**src/rtl/serializer_pkg.sv**
```systemverilog
// Shared types and constants for the packet serializer: packet layout, frame
// geometry, idle-slot value and the buffer state encoding.
package serializer_pkg;

  typedef struct packed {
    logic [7:0] head;
    logic [7:0] dst;
    logic [7:0] pay;
    logic [7:0] crc;
  } packet_in_t;

  localparam int FRAME_BITS = 32;
  localparam int CNT_W      = $clog2(FRAME_BITS);

  localparam packet_in_t IDLE_PKT = '0;

  typedef enum logic {
    ST_EMPTY = 1'b0,
    ST_FULL  = 1'b1
  } buf_state_e;

  function automatic logic is_last_bit(input logic [CNT_W-1:0] cnt);
    return cnt == CNT_W'(FRAME_BITS - 1);
  endfunction

  // The frame counter wraps straight from the last bit to bit 0, no gap.
  function automatic logic [CNT_W-1:0] next_bit(input logic [CNT_W-1:0] cnt);
    return is_last_bit(cnt) ? '0 : cnt + 1'b1;
  endfunction

endpackage

```
**src/rtl/serializer_twophase_slave.sv**
```systemverilog
// Two-phase (toggle) handshake slave: flags a pending request whenever req
// differs from the last accepted level and toggles ack once per accept.
module twophase_slave (
  input  logic clk,
  input  logic rst,
  input  logic req_i,
  input  logic take_i,
  output logic pending_o,
  output logic ack_o
);

  logic req_seen_q, req_seen_d;
  logic ack_q, ack_d;
  logic accept;

  assign pending_o = req_i ^ req_seen_q;
  // Gate with pending so a stray take can never produce an extra ack toggle.
  assign accept    = take_i & pending_o;

  always_comb begin
    req_seen_d = req_seen_q;
    ack_d      = ack_q;
    if (accept) begin
      req_seen_d = req_i;
      ack_d      = ~ack_q;
    end
  end

  always_ff @(posedge clk) begin
    if (rst) begin
      req_seen_q <= 1'b0;
      ack_q      <= 1'b0;
    end else begin
      req_seen_q <= req_seen_d;
      ack_q      <= ack_d;
    end
  end

  assign ack_o = ack_q;

endmodule

```
**src/rtl/serializer.sv**
```systemverilog
// Packet serializer: buffers one packet from a two-phase source and sends it
// LSB first in the next fixed 32-cycle frame slot; empty slots carry IDLE_PKT.
module serializer
  import serializer_pkg::*;
(
  input  logic       clk,
  input  logic       rst,
  input  logic       src2ser_req,
  input  packet_in_t src2ser_data,
  output logic       src2ser_ack,
  output logic       dout,
  output logic       frame_start,
  output logic       pkt_sent
);

  logic [CNT_W-1:0]      bit_cnt_q, bit_cnt_d;
  buf_state_e            state_q, state_d;
  packet_in_t            pkt_buf_q, pkt_buf_d;
  logic [FRAME_BITS-1:0] shreg_q, shreg_d;
  logic                  pkt_sent_q, pkt_sent_d;
  logic                  boundary;
  logic                  pending;
  logic                  take;

  twophase_slave u_hs (
    .clk       (clk),
    .rst       (rst),
    .req_i     (src2ser_req),
    .take_i    (take),
    .pending_o (pending),
    .ack_o     (src2ser_ack)
  );

  assign boundary = is_last_bit(bit_cnt_q);

  // Buffer state register.
  always_ff @(posedge clk) begin
    if (rst) begin
      state_q <= ST_EMPTY;
    end else begin
      state_q <= state_d;
    end
  end

  // Next state: a boundary always drains the buffer, a take always fills it.
  always_comb begin
    state_d = state_q;
    unique case (state_q)
      ST_EMPTY: begin
        if (pending) begin
          state_d = ST_FULL;
        end
      end
      ST_FULL: begin
        if (boundary && !pending) begin
          state_d = ST_EMPTY;
        end
      end
      default: state_d = ST_EMPTY;
    endcase
  end

  // Accept when the buffer is free, or frees up on this very edge.
  always_comb begin
    take = 1'b0;
    unique case (state_q)
      ST_EMPTY: take = pending;
      ST_FULL:  take = pending & boundary;
      default:  take = 1'b0;
    endcase
  end

  always_comb begin
    bit_cnt_d  = next_bit(bit_cnt_q);
    pkt_buf_d  = take ? src2ser_data : pkt_buf_q;
    pkt_sent_d = boundary && (state_q == ST_FULL);
    shreg_d    = {1'b0, shreg_q[FRAME_BITS-1:1]};
    if (boundary) begin
      shreg_d = (state_q == ST_FULL) ? pkt_buf_q : IDLE_PKT;
    end
  end

  always_ff @(posedge clk) begin
    if (rst) begin
      bit_cnt_q  <= '0;
      shreg_q    <= IDLE_PKT;
      pkt_sent_q <= 1'b0;
    end else begin
      bit_cnt_q  <= bit_cnt_d;
      shreg_q    <= shreg_d;
      pkt_sent_q <= pkt_sent_d;
    end
  end

  // Buffer contents are meaningful only while FULL, so they need no reset.
  always_ff @(posedge clk) begin
    pkt_buf_q <= pkt_buf_d;
  end

  assign dout        = shreg_q[0];
  assign frame_start = (bit_cnt_q == '0);
  assign pkt_sent    = pkt_sent_q;

endmodule

```
**config.mk**
```make
export PLATFORM = ihp-sg13g2
export DESIGN_NAME = serializer
export DESIGN_NICKNAME = d
export VERILOG_FILES = /design/src/rtl/serializer_pkg.sv /design/src/rtl/serializer_twophase_slave.sv /design/src/rtl/serializer.sv
export SDC_FILE = /design/constraint.sdc
export NUM_CORES = 1
export LEC_CHECK = 0
export BUFFER_PORTS_ARGS = -buffer_cell sg13g2_buf_4
export CAP_MARGIN = 20
export CORE_MARGIN = 30
export CORE_UTILIZATION = 61
export CTS_CLUSTER_SIZE = 8
export DETAILED_ROUTE_END_ITERATION = 12
export HOLD_SLACK_MARGIN = 0.1
export PLACE_DENSITY = 0.86
export SYNTH_ARGS = -nofsm -noshare
export SYNTH_HDL_FRONTEND = slang
export SYNTH_HIERARCHICAL = 1
export SYNTH_SLANG_ARGS = --single-unit
```
**constraint.sdc**
```tcl
create_clock -name clk -period 2.61 [get_ports clk]
set_input_delay 0.1305 -clock clk [delete_from_list [all_inputs] [get_ports clk]]
set_output_delay 0.1305 -clock clk [all_outputs]
set_load 0.03 [all_outputs]
```
==> implementation parameters, run 1 <==
Parameter                              Value

Outcome
  Result of the run    finished with violations
  Violated checks    fanout limit

Floorplan
  Standard cell core area    0.009117 mm^2
  Die height    156.9 um
  Horizontal extent of the die    156.9 um
  Initial cell density of the core    0.6281
  Floorplan die area    0.02461 mm^2
  Tap Cells    0
  Site row count    25
  I/O Pins    39

Worst setup path
  Setup CP Type    reg -> reg
  Category of the worst setup path launch point    register
  CP Max Fanout    8
  Number of cell instances on the worst register-to-register path    5
  Worst-case register-to-register setup slack    750 ps
  Data arrival time at the worst-slack endpoint    2080 ps
  End of the worst register-to-register path    pkt_buf_q[30]
  Nature of the critical path endpoint    register
  Launch instance of the worst register-to-register path    bit_cnt_q[0]
  Required time of the critical path    2830 ps

Finish
  Area taken by flip-flops and latches    0.003576 mm^2
  NumNets Final    462
  Filler cell count in the final layout    288
  Layout cell share with drive strength beyond 1    0.1273
  Antenna Cells    0
  Synthesis-to-finish area growth    34.06%
  Top library cells by usage in the layout, fill and taps aside    dfrbpq_1 (73), tiehi (73), buf_4 (39)
  Multi-input combinational cell area    0.001796 mm^2

Clock network
  Clock root buffer    buf_4
  Insertion delay of the later-clocked pin in the worst-skew pair    340 ps
  Clock-pin slew on the worst setup and hold paths    30 ps
  Deepest clock path buffer count    2
  CTS tree    done
  Total clock buffers created by CTS    17
  Number of H-tree branching levels    4
  Clock Sink Count    73
  # resized after CTS    0

Route
  Antenna viol nets, final    0
  DRC violations left    0
  Overall via count from detail_route    2501
  Ratio of routed vias to standard cells    5.789
  Initial detailed-routing violation count    141
  WL per Instance    26.78 um
  Total wire length    11.57 mm
  First-pass iteration count of the detailed router    4

Synthesis
  Post-synth cell types    22
  Mapped Cells    260
  Flops & latches, synth    73
  Mean area per synthesized cell    22.02 um^2
  Count of yosys warnings during synthesis    4
  Post-synth design cell area    0.005726 mm^2
  Sequential element share of the synthesized area    0.6245

Placement
  RD Place Congestion    0.4940
  Buffers on Ports    38
  Placed wire-length estimate    7.545 mm

Timing
  Max-fanout violation count    1
  Max Clock Freq    537.1 MHz
  Sum Neg Setup Slack    0 ps
  Slew HR    0.8617
  Hold Vio Cnt, Final    0
  Layout Skew    4.792 ps
  Share of the clock period used by the worst path    0.7134
  Final critical delay including setup and external delays    1862 ps
  Worst-margin pin slew    346.8 ps
  Setup repair after global routing missed its margin    false
  Number of endpoints failing setup at the final stage    0
  Final Slew Violations    0
  Hold Worst Slack    291.4 ps

Power
  Maximum vdd ir drop    3.154 mV
  Cell area power density    364.0 mW/mm^2
  Cell leakage power    159.9 nW

Global routing
  Antenna violations before repair    0
  Wire length of the first global-routing pass    17.73 mm
  Number of global-route vias before repair    2579
  Overall track demand over capacity in global routing    0.06638
  Largest net degree at the start of global routing    17
  Total overflow reported by the global router    0

Run
  Max-capacitance violation count    0

Min path
  Endpoint, Worst Hold    shreg_q[4]
  Hold_sp    shreg_q[5]
  Class of the worst hold path    reg -> reg
  Count of cells along the worst hold path    2
## sequential cells by signal (all words and copies together), names as in the netlist
signal,cells
pkt_buf_q,32
shreg_q,32
bit_cnt_q,5
pkt_sent,1
state_q,1
u_hs/ack_o,1
u_hs/req_seen_q,1
## final cells by class
type                            count  area share
Tie cell                           73     0.06901
Inverter                            1   0.0007091
Timing Repair Buffer              104      0.1744
Clock buffer                       17     0.05105
Sequential cell                    73      0.4658
Clock inverter                      7    0.004963
Multi-Input combinational cell    157      0.2340
## metal layers
metal   up-vias  wire (um)  track usage  part of all wire
Metal1     1266          -            -                 -
Metal2     1146       6520       0.1789              0.56
Metal3       89       4534      0.09424              0.39
Metal4        0        513     0.002423             0.044
Metal5        -          0            0                 0
## synth_stat cells
| cell type | instances | area share |
|---|---|---|
| buf_16 | 3 | 0.024 |
| nand3_1 | 1 | 0.0016 |
| tiehi | 2 | 0.0025 |
| xnor2_1 | 2 | 0.0051 |
| xor2_1 | 3 | 0.0076 |
| nand2b_1 | 4 | 0.0063 |
| buf_1 | 19 | 0.024 |
| inv_1 | 1 | 0.00095 |
| buf_2 | 4 | 0.0063 |
| nor4_1 | 1 | 0.0019 |
| buf_8 | 1 | 0.0041 |
| nand4_1 | 32 | 0.061 |
| dfrbpq_1 | 73 | 0.62 |
| mux2_1 | 33 | 0.10 |
| a21oi_1 | 32 | 0.051 |
| nor3_1 | 1 | 0.0016 |
| o21ai_1 | 33 | 0.052 |
| and2_1 | 1 | 0.0016 |
| nor2b_1 | 2 | 0.0032 |
| nand2_1 | 4 | 0.0051 |
| and4_1 | 1 | 0.0025 |
| nor2_1 | 7 | 0.0089 |
## critical path, stage by stage, from the launching register on
cell and delay, ps:
dfrbpq_1 250, nand4_1 330, o21ai_1 380, buf_1 270, buf_1 280, mux2_1 230
## timing repair
action / 4_1_cts / 5_1_grt
hold buffers: 34 / 0
setup buffers: 0 / 0
endpoints found under the hold margin: 39 / 0
## kinds of logic (layout without fill, tap and decap cells)
| family | Yosys count | in the layout | synth area share |
|---|---|---|---|
| compound gates | 65 | 65 | 0.1030 |
| xor+xnor | 5 | 5 | 0.01267 |
| buf+inv | 28 | 129 | 0.05925 |
| flops | 73 | 73 | 0.6245 |
| mux | 33 | 33 | 0.1046 |
| other cells | 2 | 73 | 0.002535 |
| simple gates | 54 | 54 | 0.09347 |
## worst max path at each step
stage	start	to	slack, ps	cells past startpoint
floorplan	bit_cnt_q[1]	u_hs/ack_o	1540	7
detailed placement	bit_cnt_q[0]	pkt_buf_q[21]	780	5
finish	bit_cnt_q[0]	pkt_buf_q[30]	750	5
global placement	bit_cnt_q[0]	pkt_buf_q[29]	900	5
global route	bit_cnt_q[0]	pkt_buf_q[30]	610	5
CTS	bit_cnt_q[0]	pkt_buf_q[30]	760	5
## where the power goes
group / internal, mW / switching (mW)
logic: 0.156 / 0.0937
clock network: 0.470 / 0.306
registers: 1.70 / 0.0641
total: 2.33 / 0.464
## metrics by stage
| stage | power, mW | utilization | setup WS (ps) | instances | area (um^2) |
|---|---|---|---|---|---|
| final | 2.794 | 0.8420 | 748.0 | 432 | 7677 |
| after detailed placement | 1.991 | 0.7339 | 779.4 | 374 | 6692 |
| after global routing | 2.877 | 0.8420 | 614.0 | 432 | 7677 |
| after global placement | 1.977 | 0.7339 | 899.7 | 374 | 6692 |
| after CTS | 2.792 | 0.8420 | 762.3 | 432 | 7677 |
| after floorplan | 1.937 | - | 1545 | 331 | 6242 |
Note: power is estimated with default switching activity, not from simulation.
==> run 2, diff against run 1 <==
--- a/config.mk
+++ b/config.mk
@@ -8,11 +8,11 @@
 export BUFFER_PORTS_ARGS = -buffer_cell sg13g2_buf_4
 export CAP_MARGIN = 20
 export CORE_MARGIN = 30
-export CORE_UTILIZATION = 61
+export CORE_UTILIZATION = 57
 export CTS_CLUSTER_SIZE = 8
 export DETAILED_ROUTE_END_ITERATION = 12
 export HOLD_SLACK_MARGIN = 0.1
-export PLACE_DENSITY = 0.86
+export PLACE_DENSITY = 0.81
 export SYNTH_ARGS = -nofsm -noshare
 export SYNTH_HDL_FRONTEND = slang
 export SYNTH_HIERARCHICAL = 1
==> constraint.sdc (replaced) <==
create_clock -name clk -period 1.8 [get_ports clk]
set_input_delay 0.09 -clock clk [delete_from_list [all_inputs] [get_ports clk]]
set_output_delay 0.09 -clock clk [all_outputs]
set_load 0.03 [all_outputs]
==> run 2 against run 1 <==
  * The run still ends with fanout limit unresolved
  * Hold slack got worse by 11 ps
  * Register-to-register slack got worse by 280 ps
  * Die area is 4.3% higher
  * Total power up 44%
  * Wire length decreased by 18%
  * Via count shrank 9.2%
  * Clock-buffer cell count is the same
  * First-iteration DRC count is 22% lower
  * Combinational power rose by 42%
  * Cell area grew 0.38%
  * Flip-flop and latch count stayed put
  * Largest power group unchanged
==> implementation parameters, run 2 (synthesized netlist as in run 1, its figures left out) <==
Parameter                              Value

Outcome
  Result of the run    finished with violations
  Violated checks    fanout limit

Finish
  Filler cell count in the final layout    371 (+29%)
  Antenna Cells    0 (unchanged)
  Synthesis-to-finish area growth    34.57%
  Area taken by flip-flops and latches    0.003576 mm^2 (unchanged)
  Top library cells by usage in the layout, fill and taps aside    dfrbpq_1 (73), tiehi (73), buf_4 (39)
  Layout cell share with drive strength beyond 1    0.1356 (+0.008317)
  Registers with the highest flip-flop counts    pkt_buf_q: 32 flops, shreg_q: 32 flops, bit_cnt_q: 5 flops
  NumNets Final    465 (+0.65%)
  Multi-input combinational cell area    0.001796 mm^2 (unchanged)

Power
  Total power consumption of the routed design    4.015 mW (+44%)
  Maximum vdd ir drop    4.829 mV (+53%)
  Cell leakage power    194.6 nW (+22%)
  Cell area power density    521.1 mW/mm^2 (+43%)

Min path
  Hold_sp    pkt_buf_q[31]
  Class of the worst hold path    reg -> reg
  Endpoint, Worst Hold    shreg_q[31]
  Count of cells along the worst hold path    1 (-1)

Placement
  Pre-CTS WS    490.2 ps (-289.3 ps)
  Buffers on Ports    38 (unchanged)
  Placed wire-length estimate    7.117 mm (-5.7%)
  RD Place Congestion    0.4992 (+1.1%)

Worst setup path
  Data arrival time at the worst-slack endpoint    1250 ps (-830 ps)
  Category of the worst setup path launch point    register
  Crit path largest cell delay    220 ps (-160 ps)
  Number of cell instances on the worst register-to-register path    5 (unchanged)
  Nature of the critical path endpoint    output pin
  End of the worst register-to-register path    pkt_buf_q[29]
  Worst-case register-to-register setup slack    470 ps (-280 ps)
  Setup CP Type    reg -> out
  Cell at the slowest stage of the critical path    dfrbpq_1
  Launch instance of the worst register-to-register path    bit_cnt_q[0]
  Required time of the critical path    1710 ps (-1120 ps)
  Most frequent CP cell    buf_1
  Cells along the critical path    buf_1, buf_1, nor4_1, nor2b_1, buf_4
  CP Max Fanout    6 (-2)

Timing
  Slew HR    0.9199 (+0.05822)
  Setup repair after global routing missed its margin    false
  Layout Skew    2.399 ps (-2.393 ps)
  Sum Neg Setup Slack    0 ps (unchanged)
  Max-fanout violation count    1 (unchanged)
  Smallest setup slack after layout    458.9 ps (-289.1 ps)
  Worst-margin pin slew    200.8 ps (-146.0 ps)
  Final Slew Violations    0 (unchanged)
  Number of endpoints failing setup at the final stage    0 (unchanged)
  Final critical delay including setup and external delays    1341 ps
  Hold Worst Slack    280.1 ps (-11.33 ps)
  Max Clock Freq    745.7 MHz
  Hold Vio Cnt, Final    0 (unchanged)
  Share of the clock period used by the worst path    0.7450

Clock network
  Deepest clock path buffer count    2 (unchanged)
  Clock Sink Count    73 (unchanged)
  Total clock buffers created by CTS    17 (unchanged)
  Clock root buffer    buf_4
  Insertion delay of the later-clocked pin in the worst-skew pair    330 ps (about the same)
  CTS tree    done
  Number of H-tree branching levels    4 (unchanged)
  Clock-pin slew on the worst setup and hold paths    30 ps (about the same)
  # Post-CTS Setup Buffers    0 (unchanged)

Run
  Max-capacitance violation count    0 (unchanged)

Floorplan
  Initial cell density of the core    0.5836 (-0.04448)
  Floorplan die area    0.02567 mm^2 (+4.3%)
  Die height    160.2 um (+2.1%)
  Standard cell core area    0.009812 mm^2 (+7.6%)
  Tap Cells    0 (unchanged)
  I/O Pins    39 (unchanged)
  Site row count    26 (+4.0%)
  Horizontal extent of the die    160.2 um (+2.1%)

Route
  Overall via count from detail_route    2271 (-9.2%)
  Antenna viol nets, final    0 (unchanged)
  DRC violations left    0 (unchanged)
  Ratio of routed vias to standard cells    5.221 (-9.8%)
  WL per Instance    21.69 um (-19%)
  Initial detailed-routing violation count    110 (-22%)
  First-pass iteration count of the detailed router    4 (unchanged)
  Total wire length    9.436 mm (-18%)

Global routing
  Antenna violations before repair    0 (unchanged)
  Total overflow reported by the global router    0 (unchanged)
  Number of global-route vias before repair    2416 (-6.3%)
  Largest net degree at the start of global routing    17 (unchanged)
  Overall track demand over capacity in global routing    0.05319 (-0.01320)
  Wire length of the first global-routing pass    15.34 mm (-13%)
[run 2: cell count changes in the layout (fill, tap and decap cells not counted), sizes merged]
cell  change
buf       +3
[run 2: where the power goes]
part	switching, mW	internal (mW)	total [mW]
registers	0.0838	2.47	2.55
logic	0.126	0.229	0.355
clock network	0.424	0.680	1.11
total	0.634	3.38	4.02
[run 2: metal layers]
| metal | global-route usage | vias up | wire length [um] |
|---|---|---|---|
| Metal1 | - | 1270 | - |
| Metal2 | 0.1427 | 976 | 5567 |
| Metal3 | 0.07746 | 25 | 3788 |
| Metal4 | 0 | 0 | 80 |
| Metal5 | 0 | - | 0 |
[run 2: timing repair]
item                                   in CTS  in global routing
hold buffers                               34                  0
endpoints found under the hold margin      50                  0
resized for setup                           0                  0
[run 2: worst max path at each step]
stage               slack [ps]            end         start
finish                     460    frame_start  bit_cnt_q[4]
global route               310    frame_start  bit_cnt_q[4]
CTS                        440    frame_start  bit_cnt_q[4]
detailed placement         490    shreg_q[23]  bit_cnt_q[0]
global placement           510  pkt_buf_q[28]  bit_cnt_q[0]
floorplan                  730     u_hs/ack_o  bit_cnt_q[1]
[run 2: layout make-up]
type,count,share of cell area
multi-input cells,157,0.2331
clock inverters,7,0.004945
repair buffers,107,0.1775
tie cells,73,0.06875
flip-flops and latches,73,0.4641
inverters,1,0.0007064
clock buffers,17,0.05086
[run 2: per-stage QoR]
step | cell area, um^2 | util | instances
floorplan | 6242 | - | 331
global placement | 6721 | 0.6849 | 377
detailed placement | 6721 | 0.6849 | 377
CTS | 7706 | 0.7853 | 435
global route | 7706 | 0.7853 | 435
finish | 7706 | 0.7853 | 435
[run 2: critical path: cells and delay by family, from the launching register on]
family / cells / cell delay (ps)
flops: 1 / 220
simple gates: 2 / 270
buf+inv: 3 / 420
